<file path="src/rtl/scan_pkg.sv">
// Shared constants and state encoding for the digit scan transmitter.
package scan_pkg;

    localparam int unsigned NDIG = 9;
    localparam int unsigned DW   = 5;
    localparam int unsigned IDXW = 4;

    // Code sent in place of a suppressed leading zero.
    localparam logic [DW-1:0] BLANK = '1;

    typedef enum logic [1:0] {
        IDLE,
        SNAP,
        SEND,
        GAP
    } state_e;

endpackage

</file>
<file path="src/rtl/digit_scan_tx_if.sv">
// Digit scan port bundle.
// The master side is the transmitter; the slave side is the counter and pin mapping.
interface digit_scan_tx_if #(
    parameter int unsigned NDIG = scan_pkg::NDIG,
    parameter int unsigned DW   = scan_pkg::DW,
    parameter int unsigned IDXW = scan_pkg::IDXW
);

    logic [NDIG*DW-1:0] digits_i;
    logic               start_i;
    logic               ready_i;
    logic [DW-1:0]      dig_o;
    logic [IDXW-1:0]    idx_o;
    logic               vld_o;
    logic               sof_o;
    logic               eof_o;
    logic               busy_o;

    modport master (
        input  digits_i, start_i, ready_i,
        output dig_o, idx_o, vld_o, sof_o, eof_o, busy_o
    );

    modport slave (
        output digits_i, start_i, ready_i,
        input  dig_o, idx_o, vld_o, sof_o, eof_o, busy_o
    );

endinterface

</file>
<file path="src/rtl/digit_blank.sv">
// Leading-zero mask over a packed digit word.
// Used only when LEAD_ZERO_BLANK_EN is defined.
// Digit 0 is never blanked. A digit counts as zero when its low 4 bits are 0.
module digit_blank
    import scan_pkg::*;
#(
    parameter int unsigned NDIG = scan_pkg::NDIG,
    parameter int unsigned DW   = scan_pkg::DW
) (
    input  logic [NDIG*DW-1:0] shadow_i,
    output logic [NDIG-1:0]    blank_o
);

    logic        run;
    int unsigned pos;

    // Walk from the MSD down; the run breaks at the first non-zero digit.
    always_comb begin
        blank_o = '0;
        run     = 1'b1;
        pos     = 0;
        for (int unsigned k = 0; k < NDIG - 1; k++) begin
            pos          = NDIG - 1 - k;
            run          = run & (shadow_i[pos*DW +: 4] == 4'h0);
            blank_o[pos] = run;
        end
    end

endmodule

</file>
<file path="src/rtl/digit_scan_tx.sv">
// Digit scan transmitter.
// Snapshots the packed digit bus and sends one digit per valid/ready transfer.
// Digits go out most-significant first.
// Optional macro LEAD_ZERO_BLANK_EN replaces leading zero digits with BLANK.
module digit_scan_tx
    import scan_pkg::*;
#(
    parameter int unsigned NDIG = scan_pkg::NDIG,
    parameter int unsigned DW   = scan_pkg::DW,
    parameter int unsigned GAP  = 2,
    parameter int unsigned AUTO = 0
) (
    input logic             CLK,
    input logic             RST,
    digit_scan_tx_if.master bus
);

    localparam int unsigned GW = (GAP > 1) ? $clog2(GAP) : 1;

    // The GAP parameter hides the imported enum literal, so the state is package-qualified.
    state_e             state_q, state_d;
    logic [NDIG*DW-1:0] shadow_q, shadow_d;
    logic [IDXW-1:0]    idx_q, idx_d;
    logic [GW-1:0]      gap_q, gap_d;
    logic [DW-1:0]      dig_q, dig_d;
    logic [IDXW-1:0]    idxo_q, idxo_d;
    logic               vld_q, vld_d;
    logic               sof_q, sof_d;
    logic               eof_q, eof_d;
    logic               busy_q, busy_d;
    logic [NDIG-1:0]    blank;

`ifdef LEAD_ZERO_BLANK_EN
    // The mask sees the value the shadow register is about to hold,
    // so the registered first digit is already blanked.
    digit_blank #(.NDIG(NDIG), .DW(DW)) u_blank (
        .shadow_i (shadow_d),
        .blank_o  (blank)
    );
`else
    assign blank = '0;
`endif

    // Frame sequencing: snapshot, send with optional gaps, then idle or re-snapshot.
    always_comb begin
        state_d  = state_q;
        shadow_d = shadow_q;
        idx_d    = idx_q;
        gap_d    = gap_q;
        case (state_q)
            IDLE: begin
                if (bus.start_i) state_d = SNAP;
            end
            SNAP: begin
                shadow_d = bus.digits_i;
                idx_d    = IDXW'(NDIG - 1);
                state_d  = SEND;
            end
            SEND: begin
                if (bus.ready_i) begin
                    if (idx_q != '0) begin
                        idx_d = idx_q - 1'b1;
                        if (GAP > 0) begin
                            state_d = scan_pkg::GAP;
                            gap_d   = '0;
                        end
                    end else begin
                        state_d = (AUTO != 0) ? SNAP : IDLE;
                    end
                end
            end
            scan_pkg::GAP: begin
                if (gap_q == GW'(GAP - 1)) state_d = SEND;
                else                       gap_d   = gap_q + 1'b1;
            end
            default: state_d = IDLE;
        endcase
    end

    // Outputs are computed from the next state so they leave directly from flops.
    always_comb begin
        dig_d  = '0;
        idxo_d = '0;
        vld_d  = 1'b0;
        sof_d  = 1'b0;
        eof_d  = 1'b0;
        busy_d = (state_d != IDLE);
        if (state_d == SEND) begin
            vld_d  = 1'b1;
            idxo_d = idx_d;
            sof_d  = (idx_d == IDXW'(NDIG - 1));
            eof_d  = (idx_d == '0);
            for (int unsigned i = 0; i < NDIG; i++) begin
                if (idx_d == IDXW'(i)) dig_d = blank[i] ? BLANK : shadow_d[i*DW +: DW];
            end
        end
    end

    // State and output registers, cleared asynchronously.
    always_ff @(posedge CLK or posedge RST) begin
        if (RST) begin
            state_q  <= IDLE;
            shadow_q <= '0;
            idx_q    <= '0;
            gap_q    <= '0;
            dig_q    <= '0;
            idxo_q   <= '0;
            vld_q    <= 1'b0;
            sof_q    <= 1'b0;
            eof_q    <= 1'b0;
            busy_q   <= 1'b0;
        end else begin
            state_q  <= state_d;
            shadow_q <= shadow_d;
            idx_q    <= idx_d;
            gap_q    <= gap_d;
            dig_q    <= dig_d;
            idxo_q   <= idxo_d;
            vld_q    <= vld_d;
            sof_q    <= sof_d;
            eof_q    <= eof_d;
            busy_q   <= busy_d;
        end
    end

    assign bus.dig_o  = dig_q;
    assign bus.idx_o  = idxo_q;
    assign bus.vld_o  = vld_q;
    assign bus.sof_o  = sof_q;
    assign bus.eof_o  = eof_q;
    assign bus.busy_o = busy_q;

endmodule

</file>
<file path="src/flat_wrapper.sv">
// flat-port wrapper written by rule: the top's interface ports become plain ports
module digit_scan_tx_flat import scan_pkg::*;
#(
    parameter int unsigned NDIG = scan_pkg::NDIG,
    parameter int unsigned DW   = scan_pkg::DW,
    parameter int unsigned GAP  = 2,
    parameter int unsigned AUTO = 0
)
  (CLK, RST, bus_digits_i, bus_start_i, bus_ready_i, bus_dig_o, bus_idx_o, bus_vld_o, bus_sof_o, bus_eof_o, bus_busy_o);
  digit_scan_tx_if #(.NDIG(NDIG), .DW(DW)) bus_i ();
  input logic CLK;
  input logic RST;
  input wire logic [$bits(bus_i.digits_i)-1:0] bus_digits_i;
  input wire logic [$bits(bus_i.start_i)-1:0] bus_start_i;
  input wire logic [$bits(bus_i.ready_i)-1:0] bus_ready_i;
  output wire logic [$bits(bus_i.dig_o)-1:0] bus_dig_o;
  output wire logic [$bits(bus_i.idx_o)-1:0] bus_idx_o;
  output wire logic [$bits(bus_i.vld_o)-1:0] bus_vld_o;
  output wire logic [$bits(bus_i.sof_o)-1:0] bus_sof_o;
  output wire logic [$bits(bus_i.eof_o)-1:0] bus_eof_o;
  output wire logic [$bits(bus_i.busy_o)-1:0] bus_busy_o;
  assign bus_i.digits_i = bus_digits_i;
  assign bus_i.start_i = bus_start_i;
  assign bus_i.ready_i = bus_ready_i;
  assign bus_dig_o = bus_i.dig_o;
  assign bus_idx_o = bus_i.idx_o;
  assign bus_vld_o = bus_i.vld_o;
  assign bus_sof_o = bus_i.sof_o;
  assign bus_eof_o = bus_i.eof_o;
  assign bus_busy_o = bus_i.busy_o;
  digit_scan_tx #(.NDIG(NDIG), .DW(DW), .GAP(GAP), .AUTO(AUTO)) u_core (.CLK(CLK), .RST(RST), .bus(bus_i));
endmodule
</file>
<file path="config.mk">
export PLATFORM = asap7
export DESIGN_NAME = digit_scan_tx_flat
export DESIGN_NICKNAME = d
export VERILOG_FILES = /design/src/rtl/scan_pkg.sv /design/src/rtl/digit_scan_tx_if.sv /design/src/rtl/digit_blank.sv /design/src/rtl/digit_scan_tx.sv /design/src/flat_wrapper.sv
export SDC_FILE = /design/constraint.sdc
export NUM_CORES = 1
export LEC_CHECK = 0
export ABC_CLOCK_PERIOD_IN_PS = 640
export BUFFER_PORTS_ARGS = -buffer_cell BUFx3_ASAP7_75t_R
export CORE_MARGIN = 1.5
export CORE_UTILIZATION = 56
export CORNER = WC
export DETAILED_ROUTE_END_ITERATION = 8
export PLACE_DENSITY = 0.8
export SLEW_MARGIN = 20
export SYNTH_ARGS = -nofsm -noshare
export SYNTH_HDL_FRONTEND = slang
export SYNTH_SLANG_ARGS = --single-unit
</file>
<file path="constraint.sdc">
# times in ps, capacitances in fF
create_clock -name CLK -period 640 [get_ports CLK]
set_clock_uncertainty 20 [all_clocks]
set_input_delay 64 -clock CLK [delete_from_list [all_inputs] [get_ports CLK]]
set_output_delay 64 -clock CLK [all_outputs]
set_load 2 [all_outputs]
</file>
==> impl_metrics.yaml, run 1 <==
drt:
  wl_per_cell_um: 1.720
  drt_wl_total_um: 972
  firstDrtPassIters: 5
  first_iter_violations: 109
  ant_nets: 0
  via_per_inst: 6.297
  drc: 0
  dr_total_vias: 3558
finish:
  antenna_cells: 0
  fin_area_sq_um: 62.01
  regArea_sq_um: 24.64
  nets: 546
  post_route_cells_drive_above_1_share_pct: 40.72
  area_growth_syn_to_layout_pct: 37.11
  fill_cells: 363
  final_core_util_pct: 80.06
  multi_input_area_sq_um: 17.83
clock_tree:
  worstSkewPairLatency_ps: 96
  clock-sinks: 65
  cts-htree-levels: 3
  cts_hold_buf: 69
  tritoncts.num_buffers: 9
  cts_setup_buffers: 0
  clk_pin_slew_ps: 49
  cts_tree: "done"
  cts-root-buf: "BUFx2"
  cts_resized: 0
  clock_path_buffers: 2
power:
  powerDensity_nw_per_um2: 7543
  p_clk_share_pct: 13.1
  seqPwrFrac_pct: 36.3
  vdd_ir_drop_max_mv: 2.335
  switching_power_mw: 0.1755
  p_int_mw: 0.2916
  switching_share_pct: 37.52
  p_leak_nw: 590.9
  comb_power_share_pct: 50.6
  power_mw: 0.4677
status:
  outcome: "finished clean"
worst_hold_path:
  worstHoldStart: "bus_digits_i[37]"
  hold_end: "u_core.shadow_q[37]"
  whs_path_depth: 3
  hp-class: "input pin to flip-flop"
floorplan:
  die-height_um: 11.99
  start_util_pct: 58.40
  dieArea_sq_um: 143.7
  rows: 32
  ioPinCount: 62
  core_sq_um: 77.45
  die_x_um: 11.99
logic_synthesis:
  synth_cell_type_count: 33
  yosys_register_bits: 65
  ys_warn_count: 1
  syn_area_sq_um: 45.23
  seq_area_frac_synth_pct: 54.48
  syn_inst: 286
  avgSynthCellArea_sq_um: 0.1581
timing:
  whs_ps: 5.965
  rsz0062_at_grt: "no"
  hold_viol: 0
  period_share_pct: 94.08
  finalCriticalPeriod_ps: 602.1
  finalMaxSlewViolations: 0
  setup_violations: 0
  fin_setup_tns_ps: 0
  fmax_mhz: 1661
  tightest_slew_ps: 229.1
  slew_headroom_pct: 28.39
setup_path:
  r2r_start: "u_core.state_q[0]"
  max_stage_delay_ps: 140
  worstPathBufferInverterCount: 2
  cp-end-kind: "flip-flop"
  critPathRequiredTime_ps: 712
  rrSetupSlack_ps: 38
  r2r-end: "u_core.bus.dig_o[4]"
  worst_path_max_delay_cell: "DFFASRHQNx1"
  crit_type: "flip-flop to flip-flop"
  crit_family: "compound AO/OA/AOI/OAI gates"
  reg2regPathDepth: 7
  critPathMaxFanout: 49
  cp.depth: 7
  critPathArrivalTime_ps: 674
  cp-start-kind: "flip-flop"
  path_cells: "INVx2, AND2x4, AOI211x1, BUFx2, AO33x2, OR3x1, OA21x2"
placed_design:
  post-dp-hpwl_um: 659.2
  placed_cell_area_sq_um: 54.22
  port_buffers: 61
  place.gp.congestion: 0.5287
global_route:
  grt_pass1_wl_um: 1574
  grt_pass1_vias: 3268
  gr-total-overflow: 0
  grt_max_degree: 53
  grt_use_total_pct: 8.193
job:
  drv_cap: 0
per-stage QoR:
stage / instances / worst slack (ps)
2_1_floorplan: 350 / 123.8
3_3_place_gp: 464 / 60.80
3_5_place_dp: 464 / 50.01
4_1_cts: 548 / 39.42
5_1_grt: 565 / 18.03
6_report: 565 / 37.90
final cells by class:
type                            instances  area share, %
Timing Repair Buffer                  154          19.68
Inverter                               23          1.787
Clock buffer                           12          2.046
Multi-Input combinational cell        179          28.76
Clock inverter                          3         0.3997
Tie cell                               65          4.585
Sequential cell                        65          39.74
Tap cell                               64          3.010
metal layers:
metal | wire length [um] | part of all wire (%) | track usage, %
M5 | 44 | 4.5 | 3.168
M3 | 477 | 49 | 16.10
M2 | 323 | 33 | 18.25
M7 | 0 | 0 | 0
M6 | 1 | 0.10 | 0
M4 | 125 | 13 | 2.649
cell families (layout without fill, tap and decap cells):
group / after synthesis / in the layout / synth area share [%]
other: 1 / 65 / 0.09671
DFF: 65 / 65 / 54.48
and+or+nand+nor: 86 / 86 / 18.05
buffers and inverters: 41 / 192 / 5.996
AOI/OAI and AO/OA: 93 / 93 / 21.37
state kept, by name, summed over array words and instances (netlist names):
signal / count
u_core.bus.busy_o: 1
u_core.bus.dig_o: 5
u_core.bus.eof_o: 1
u_core.bus.idx_o: 4
u_core.bus.sof_o: 1
u_core.bus.vld_o: 1
u_core.gap_q: 1
u_core.idx_q: 4
u_core.shadow_q: 45
u_core.state_q: 2
synthesized netlist by cell type:
library cell | count | area share (%)
AO21x1 | 49 | 9.5
AO33x2 | 4 | 1.3
AOI22x1 | 1 | 0.32
AO22x1 | 3 | 0.87
OR4x1 | 1 | 0.23
OR2x2 | 3 | 0.58
NOR2x1 | 44 | 8.5
BUFx6f | 1 | 0.32
AO221x1 | 3 | 0.97
OAI21x1 | 1 | 0.26
AND2x4 | 4 | 1.3
TIEHIx1 | 1 | 0.097
AND5x2 | 1 | 0.64
AOI211x1 | 2 | 0.77
AND4x2 | 1 | 0.26
INVx4 | 1 | 0.19
BUFx3 | 4 | 0.77
AOI21x1 | 5 | 1.3
NOR3x1 | 1 | 0.35
OA21x2 | 12 | 2.7
AO32x1 | 12 | 3.1
OR3x1 | 6 | 1.2
BUFx2 | 12 | 1.9
AND3x1 | 13 | 2.5
DFFASRHQNx1 | 65 | 54
AND2x2 | 6 | 1.2
BUFx12f | 1 | 0.58
INVx1 | 20 | 1.9
NAND2x1 | 4 | 0.77
AND4x1 | 1 | 0.23
NAND3x1 | 1 | 0.35
OAI22x1 | 1 | 0.32
INVx2 | 2 | 0.26
power groups by stage:
stage,combinational (mW),clock [mW],sequential (mW)
after floorplan,0.200,0,0.169
after global placement,0.225,0,0.172
after detailed placement,0.226,0,0.173
after global routing,0.247,0.0641,0.172
final,0.236,0.0614,0.170
after CTS,0.233,0.0615,0.170
tightest hold or removal path, stage by stage:
cell,delay [ps]
BUFx2,23
BUFx3,25
AO21x1,35
worst max path at each step:
stage	start	end	slack (ps)
floorplan	u_core.state_q[0]	u_core.bus.dig_o[1]	124
global placement	u_core.state_q[0]	u_core.bus.dig_o[4]	61
detailed placement	u_core.state_q[0]	u_core.bus.dig_o[4]	50
CTS	u_core.state_q[0]	u_core.bus.dig_o[4]	39
global route	u_core.state_q[0]	u_core.bus.dig_o[4]	18
finish	u_core.state_q[0]	u_core.bus.dig_o[4]	38
placed cells by master (no fill, tap or decap):
cell,count
AOI211x1,2
TIEHIx1,65
OR3x1,6
OAI21x1,1
BUFx10,3
AO32x1,12
NOR3x1,1
NAND3x1,1
INVx3,2
AND4x2,1
BUFx6f,1
AND5x2,1
OAI22x1,1
OR4x1,1
AOI22x1,1
NOR2x1,44
AND4x1,1
INVx1,19
NAND2x1,4
AO21x1,49
AO33x2,4
OA21x2,12
AOI21x1,5
INVx4,3
AND3x1,13
BUFx3,62
DFFASRHQNx1,65
OR2x2,3
AO22x1,3
AND2x4,4
AND2x2,6
INVx2,2
BUFx2,100
AO221x1,3
(Power assumes the default switching activity.)
==> run 2: changes to the inputs <==
Settings changed: CORE_UTILIZATION 56 to 57, CTS_CLUSTER_DIAMETER set to 40, PLACE_DENSITY 0.8 to 0.81, SYNTH_HIERARCHICAL set to 1, SYNTH_MINIMUM_KEEP_SIZE set to 0.
==> impl_metrics.yaml, run 2 <==
logic_synthesis:
  yosysMostFrequentCell: "DFFASRHQNx1"
  ys_warn_count: 33
  synth_common_cells: "DFFASRHQNx1, AO21x1, AND3x1"
  syn_inst: 332
  syn_area_sq_um: 48.41
  yosys_register_bits: 65
  seq_area_frac_synth_pct: 50.90
  yosysTopAreaCellShare_pct: 50.90
  synth_cell_type_count: 30
  avgSynthCellArea_sq_um: 0.1458
  synth_flop_cell: "DFFASRHQNx1"
  synthTopCellsByArea: "DFFASRHQNx1, AO21x1, AND3x1"
  synth.largest_area_cell: "DFFASRHQNx1"
  async_reset_ff_share_pct: 100.0
clock_tree:
  tritoncts.num_buffers: 9
  cts-root-buf: "BUFx2"
  clock_path_buffers: 2
  worstSkewPairLatency_ps: 94
  cts_resized: 0
  cts_tree: "done"
  clock-sinks: 65
  cts-htree-levels: 3
  clk_pin_slew_ps: 43
floorplan:
  dieArea_sq_um: 149.2
  die-height_um: 12.22
  rows: 33
  die_x_um: 12.22
  core_sq_um: 81.79
  start_util_pct: 59.18
  ioPinCount: 62
global_route:
  grt_max_degree: 47
  gr-total-overflow: 0
  grt_pass1_wl_um: 1658
  grt_use_total_pct: 8.568
  grt_pass1_vias: 3463
drt:
  first_iter_violations: 144
  wl_m3_um: 513
  ant_nets: 0
  m4_length_um: 136
  dr_total_vias: 3786
  drt_wl_total_um: 1055
  drc: 0
  drt-m2-wl_um: 351
  firstDrtPassIters: 4
  via_per_inst: 6.562
  wl_per_cell_um: 1.828
setup_path:
  reg2regPathDepth: 7
  cp-end-kind: "flip-flop"
  critPathMaxFanout: 30
  crit_type: "flip-flop to flip-flop"
  cp-start-kind: "flip-flop"
  critPathRequiredTime_ps: 706
  critPathArrivalTime_ps: 652
finish:
  largest_register_ff_count: 45
  post_route_cells_drive_above_1_share_pct: 36.79
  final_common_cell: "BUFx2"
  antenna_cells: 0
  nets: 558
  largest-register: "u_core/shadow_q"
  layout_common_cells: "BUFx2, DFFASRHQNx1, TIEHIx1"
  fill_cells: 404
  area_growth_syn_to_layout_pct: 29.25
timing:
  hold_viol: 0
  fmax_mhz: 1707
  finalCriticalPeriod_ps: 585.9
  finalMaxSlewViolations: 0
  fin_setup_tns_ps: 0
  period_share_pct: 91.54
  tightest_slew_ps: 233.8
  setup_violations: 0
  slew_headroom_pct: 26.93
  rsz0062_at_grt: "no"
  whs_ps: 5.334
power:
  switching_power_mw: 0.1766
  comb_power_share_pct: 52.9
  powerDensity_nw_per_um2: 7575
  seqPwrFrac_pct: 35.7
  p_int_mw: 0.2968
  p_clk_share_pct: 11.3
  p_leak_nw: 587.8
  vdd_ir_drop_max_mv: 2.522
  switching_share_pct: 37.26
placed_design:
  port_buffers: 61
  place.gp.congestion: 0.5961
  post-dp-hpwl_um: 726.7
worst_hold_path:
  hp-class: "input pin to flip-flop"
  whs_path_depth: 3
status:
  outcome: "finished clean"
job:
  drv_cap: 0
[run 2: cell count changes after synthesis, sizes merged, moves of 4 or more]
cell,before,now
NOR2,44,27
OA31,0,5
AOI21,5,0
OA211,0,5
BUF,18,22
AO21,49,44
OR2,3,12
OR3,6,13
AO33,4,0
AND3,13,43
INV,23,40
[run 2: cells by family after synthesis]
logic type	Yosys count	share of synthesized area [%]
simple gates	118	22.23
compound gates	86	19.31
flops	65	50.90
buf+inv	62	7.470
other cells	1	0.09036
[run 2: worst max-delay path, stage by stage (launching register included)]
cell and delay [ps]:
DFFASRHQNx1 148, INVx3 68, AND2x4 86, BUFx2 88, NOR2x1 31, AO21x1 43
OA211x2 52, OA31x2 37
[run 2: path summary, 6_finish.rpt]
check	from	end	slack (ps)
hold / removal	bus_digits_i[29]	u_core/shadow_q[29]	5
max in group asynchronous	RST	u_core/bus.dig_o[3]	414
setup reg to reg	u_core/state_q[0]	u_core/bus.dig_o[3]	54
min in group asynchronous	RST	u_core/shadow_q[13]	9
hold reg to reg	u_core/gap_q	u_core/gap_q	65
setup / recovery	u_core/state_q[0]	u_core/bus.dig_o[3]	54
[run 2: final cells by class]
cell class	instances	area, sq um	area share (%)
multi-input cells	204	20.11	32.14
well taps	66	1.925	3.076
tie cells	65	2.843	4.544
flip-flops and latches	65	24.64	39.38
clock buffers	13	1.254	2.004
inverters	40	1.837	2.936
repair buffers	124	9.958	15.92
[run 2: power by group through the flow]
stage / Sequential (mW) / Clock, mW / Combinational [mW]
floorplan: 0.168 / 0 / 0.215
global placement: 0.171 / 0 / 0.241
detailed placement: 0.172 / 0 / 0.243
CTS: 0.169 / 0.0537 / 0.247
global route: 0.171 / 0.0572 / 0.263
finish: 0.169 / 0.0538 / 0.251
[run 2: timing repair]
action / 4_1_cts / 5_1_grt
setup buffers: 0 / 0
hold endpoints to repair: 81 / 17
hold buffers: 41 / 17
[run 2: metal layers]
layer / vias up / track usage [%] / part of all wire (%)
M1: 1425 / - / -
M2: 1994 / 19.70 / 33
M3: 317 / 16.39 / 49
M4: 50 / 2.287 / 13
M5: 0 / 3.779 / 5.0
M6: 0 / 0 / 0
M7: - / 0 / 0
[run 2: metrics by stage]
step / power (mW) / cell area, sq um / instances / util [%] / setup slack, ps
after floorplan: 0.3831 / 51.21 / 396 / - / 171.9
after CTS: 0.4698 / 61.32 / 560 / 74.97 / 64.12
after detailed placement: 0.4144 / 57.08 / 506 / 69.79 / 73.03
after global routing: 0.4912 / 62.56 / 577 / 76.49 / 39.09
final: 0.4739 / 62.56 / 577 / 76.49 / 54.14
after global placement: 0.4122 / 57.08 / 506 / 69.79 / 76.98
==> run 3: changes to the inputs <==
Settings changed: ABC_AREA set to 1, CORE_UTILIZATION 57 to 58.
==> impl_metrics.yaml, run 3 <==
drt:
  wl_per_cell_um: 1.686
  via_per_inst: 5.979
  wl_m3_um: 504
  firstDrtPassIters: 3
  drc: 0
  m4_length_um: 85
  first_iter_violations: 137
  drt_wl_total_um: 1035
  dr_total_vias: 3671
  drt-m2-wl_um: 388
  ant_nets: 0
power:
  p_leak_nw: 600.1
  seqPwrFrac_pct: 32.3
  vdd_ir_drop_max_mv: 3.128
  p_clk_share_pct: 10.7
  switching_share_pct: 44.61
  p_int_mw: 0.3178
  switching_power_mw: 0.2564
  comb_power_share_pct: 57.0
  powerDensity_nw_per_um2: 8562
clock_tree:
  clk_pin_slew_ps: 51
  clock-sinks: 65
  worstSkewPairLatency_ps: 96
  tritoncts.num_buffers: 9
  cts-htree-levels: 3
  cts_setup_buffers: 0
  cts-root-buf: "BUFx2"
  clock_path_buffers: 2
  cts_tree: "done"
logic_synthesis:
  synth.largest_area_cell: "DFFASRHQNx1"
  avgSynthCellArea_sq_um: 0.1411
  async_reset_ff_share_pct: 100.0
  synth_common_cells: "DFFASRHQNx1, NOR2x1, AO21x1"
  yosysMostFrequentCell: "DFFASRHQNx1"
  yosys_register_bits: 65
  syn_inst: 382
  ys_warn_count: 33
  synthTopCellsByArea: "DFFASRHQNx1, NAND3x1, NOR2x1"
  syn_area_sq_um: 53.92
  yosysTopAreaCellShare_pct: 45.70
  synth_flop_cell: "DFFASRHQNx1"
  synth_cell_type_count: 24
  seq_area_frac_synth_pct: 45.70
placed_design:
  post-dp-hpwl_um: 721.2
  port_buffers: 61
  placed_cell_area_sq_um: 60.61
  place.gp.congestion: 0.5525
  placed_cells: 530
setup_path:
  critPathMaxFanout: 13
  critPathArrivalTime_ps: 612
  cp-end-kind: "flip-flop"
  critPathRequiredTime_ps: 685
  crit_type: "flip-flop to flip-flop"
  reg2regPathDepth: 9
  cp-start-kind: "flip-flop"
timing:
  hold_viol: 0
  whs_ps: 6.604
  period_share_pct: 88.49
  tightest_slew_ps: 236.8
  rsz0062_at_grt: "no"
  finalMaxSlewViolations: 0
  slew_headroom_pct: 25.99
  fin_setup_tns_ps: 0
  fmax_mhz: 1766
  finalCriticalPeriod_ps: 566.3
  setup_violations: 0
floorplan:
  die_x_um: 12.64
  die-height_um: 12.64
  start_util_pct: 59.36
  core_sq_um: 90.83
  dieArea_sq_um: 159.8
  rows: 35
  ioPinCount: 62
finish:
  largest_register_ff_count: 45
  post_route_cells_drive_above_1_share_pct: 33.46
  final_core_util_pct: 73.92
  layout_common_cells: "BUFx2, DFFASRHQNx1, TIEHIx1"
  nets: 589
  antenna_cells: 0
  stdcell_count: 614
  area_growth_syn_to_layout_pct: 24.53
  final_common_cell: "BUFx2"
  fin_area_sq_um: 67.14
  largest-register: "u_core/shadow_q"
worst_hold_path:
  whs_path_depth: 3
  hp-class: "input pin to flip-flop"
global_route:
  grt_pass1_vias: 3379
  gr-total-overflow: 0
  grt_pass1_wl_um: 1651
  grt_max_degree: 61
  grt_use_total_pct: 7.758
status:
  outcome: "finished clean"
job:
  drv_cap: 0
[run 3: changes by cell type in the layout (fill, tap and decap cells not counted), moves of 6 or more]
cell | before | now
AO32x1 | 15 | 0
AOI21x1 | 0 | 10
NAND3x1 | 1 | 32
AND2x2 | 9 | 3
NAND2x1 | 5 | 23
AND3x1 | 42 | 6
OR2x2 | 12 | 1
OAI21x1 | 2 | 16
BUFx2 | 71 | 82
OR3x1 | 13 | 2
NOR2x1 | 27 | 50
[run 3: repair_timing]
item	CTS	global route
resized for setup	0	0
hold buffers	46	23
hold endpoints to repair	79	23
[run 3: critical path, cell delays in order (launching register included)]
cell         delay (ps)
DFFASRHQNx1         133
NAND2x1              44
INVx3                47
AOI21x1              33
NAND2x1              55
AND2x2               74
NAND2x1              51
OAI21x1              29
NOR2x1               26
AOI21x1              19
[run 3: metal layers]
metal / GRT usage [%] / share of wire, % / up-vias
M6: 0 / 0 / 0
M2: 18.89 / 37 / 1991
M3: 14.26 / 49 / 203
M4: 1.817 / 8.2 / 50
M5: 3.385 / 5.5 / 0
M7: 0 / 0 / -
M1: - / - / 1427
[run 3: path summary, 6_finish.rpt]
kind | startpoint | endpoint | slack, ps
setup reg to reg | u_core/state_q[1] | u_core/bus.dig_o[1] | 74
hold / removal | bus_digits_i[43] | u_core/shadow_q[43] | 7
setup / recovery | u_core/state_q[1] | u_core/bus.dig_o[1] | 74
max in group asynchronous | RST | u_core/state_q[0] | 399
hold reg to reg | u_core/shadow_q[11] | u_core/shadow_q[11] | 92
min in group asynchronous | RST | u_core/shadow_q[39] | 15
[run 3: through the flow]
stage	power (mW)	worst slack, ps
final	0.5749	73.66
after global routing	0.5971	50.81
after CTS	0.5719	73.30
after detailed placement	0.5087	78.96
after global placement	0.5041	90.86
after floorplan	0.5036	119.2
[run 3: cell type report]
cell class                 count  area [sq um]
tap                           70         2.041
tie                           65         2.843
multi-input combinational    215         22.91
clock inverter                 3        0.2624
timing repair buffer         137         11.01
inverter                      47         2.202
clock buffer                  12         1.239
fill                         439         23.69
sequential                    65         24.64
[run 3: cell families (layout without fill, tap and decap cells)]
kind of cell	count (synthesis)	after routing	share of synthesized area, %
simple gates	130	130	26.96
compound gates	85	85	15.52
flops	65	65	45.70
buf+inv	101	199	11.74
other cells	1	65	0.08112
[run 3: power by group through the flow]
stage / combinational, mW / clock, mW / sequential (mW)
2_1_floorplan: 0.321 / 0 / 0.183
3_3_place_gp: 0.316 / 0 / 0.188
3_5_place_dp: 0.320 / 0 / 0.188
4_1_cts: 0.325 / 0.0618 / 0.185
5_1_grt: 0.344 / 0.0650 / 0.188
6_report: 0.328 / 0.0615 / 0.186
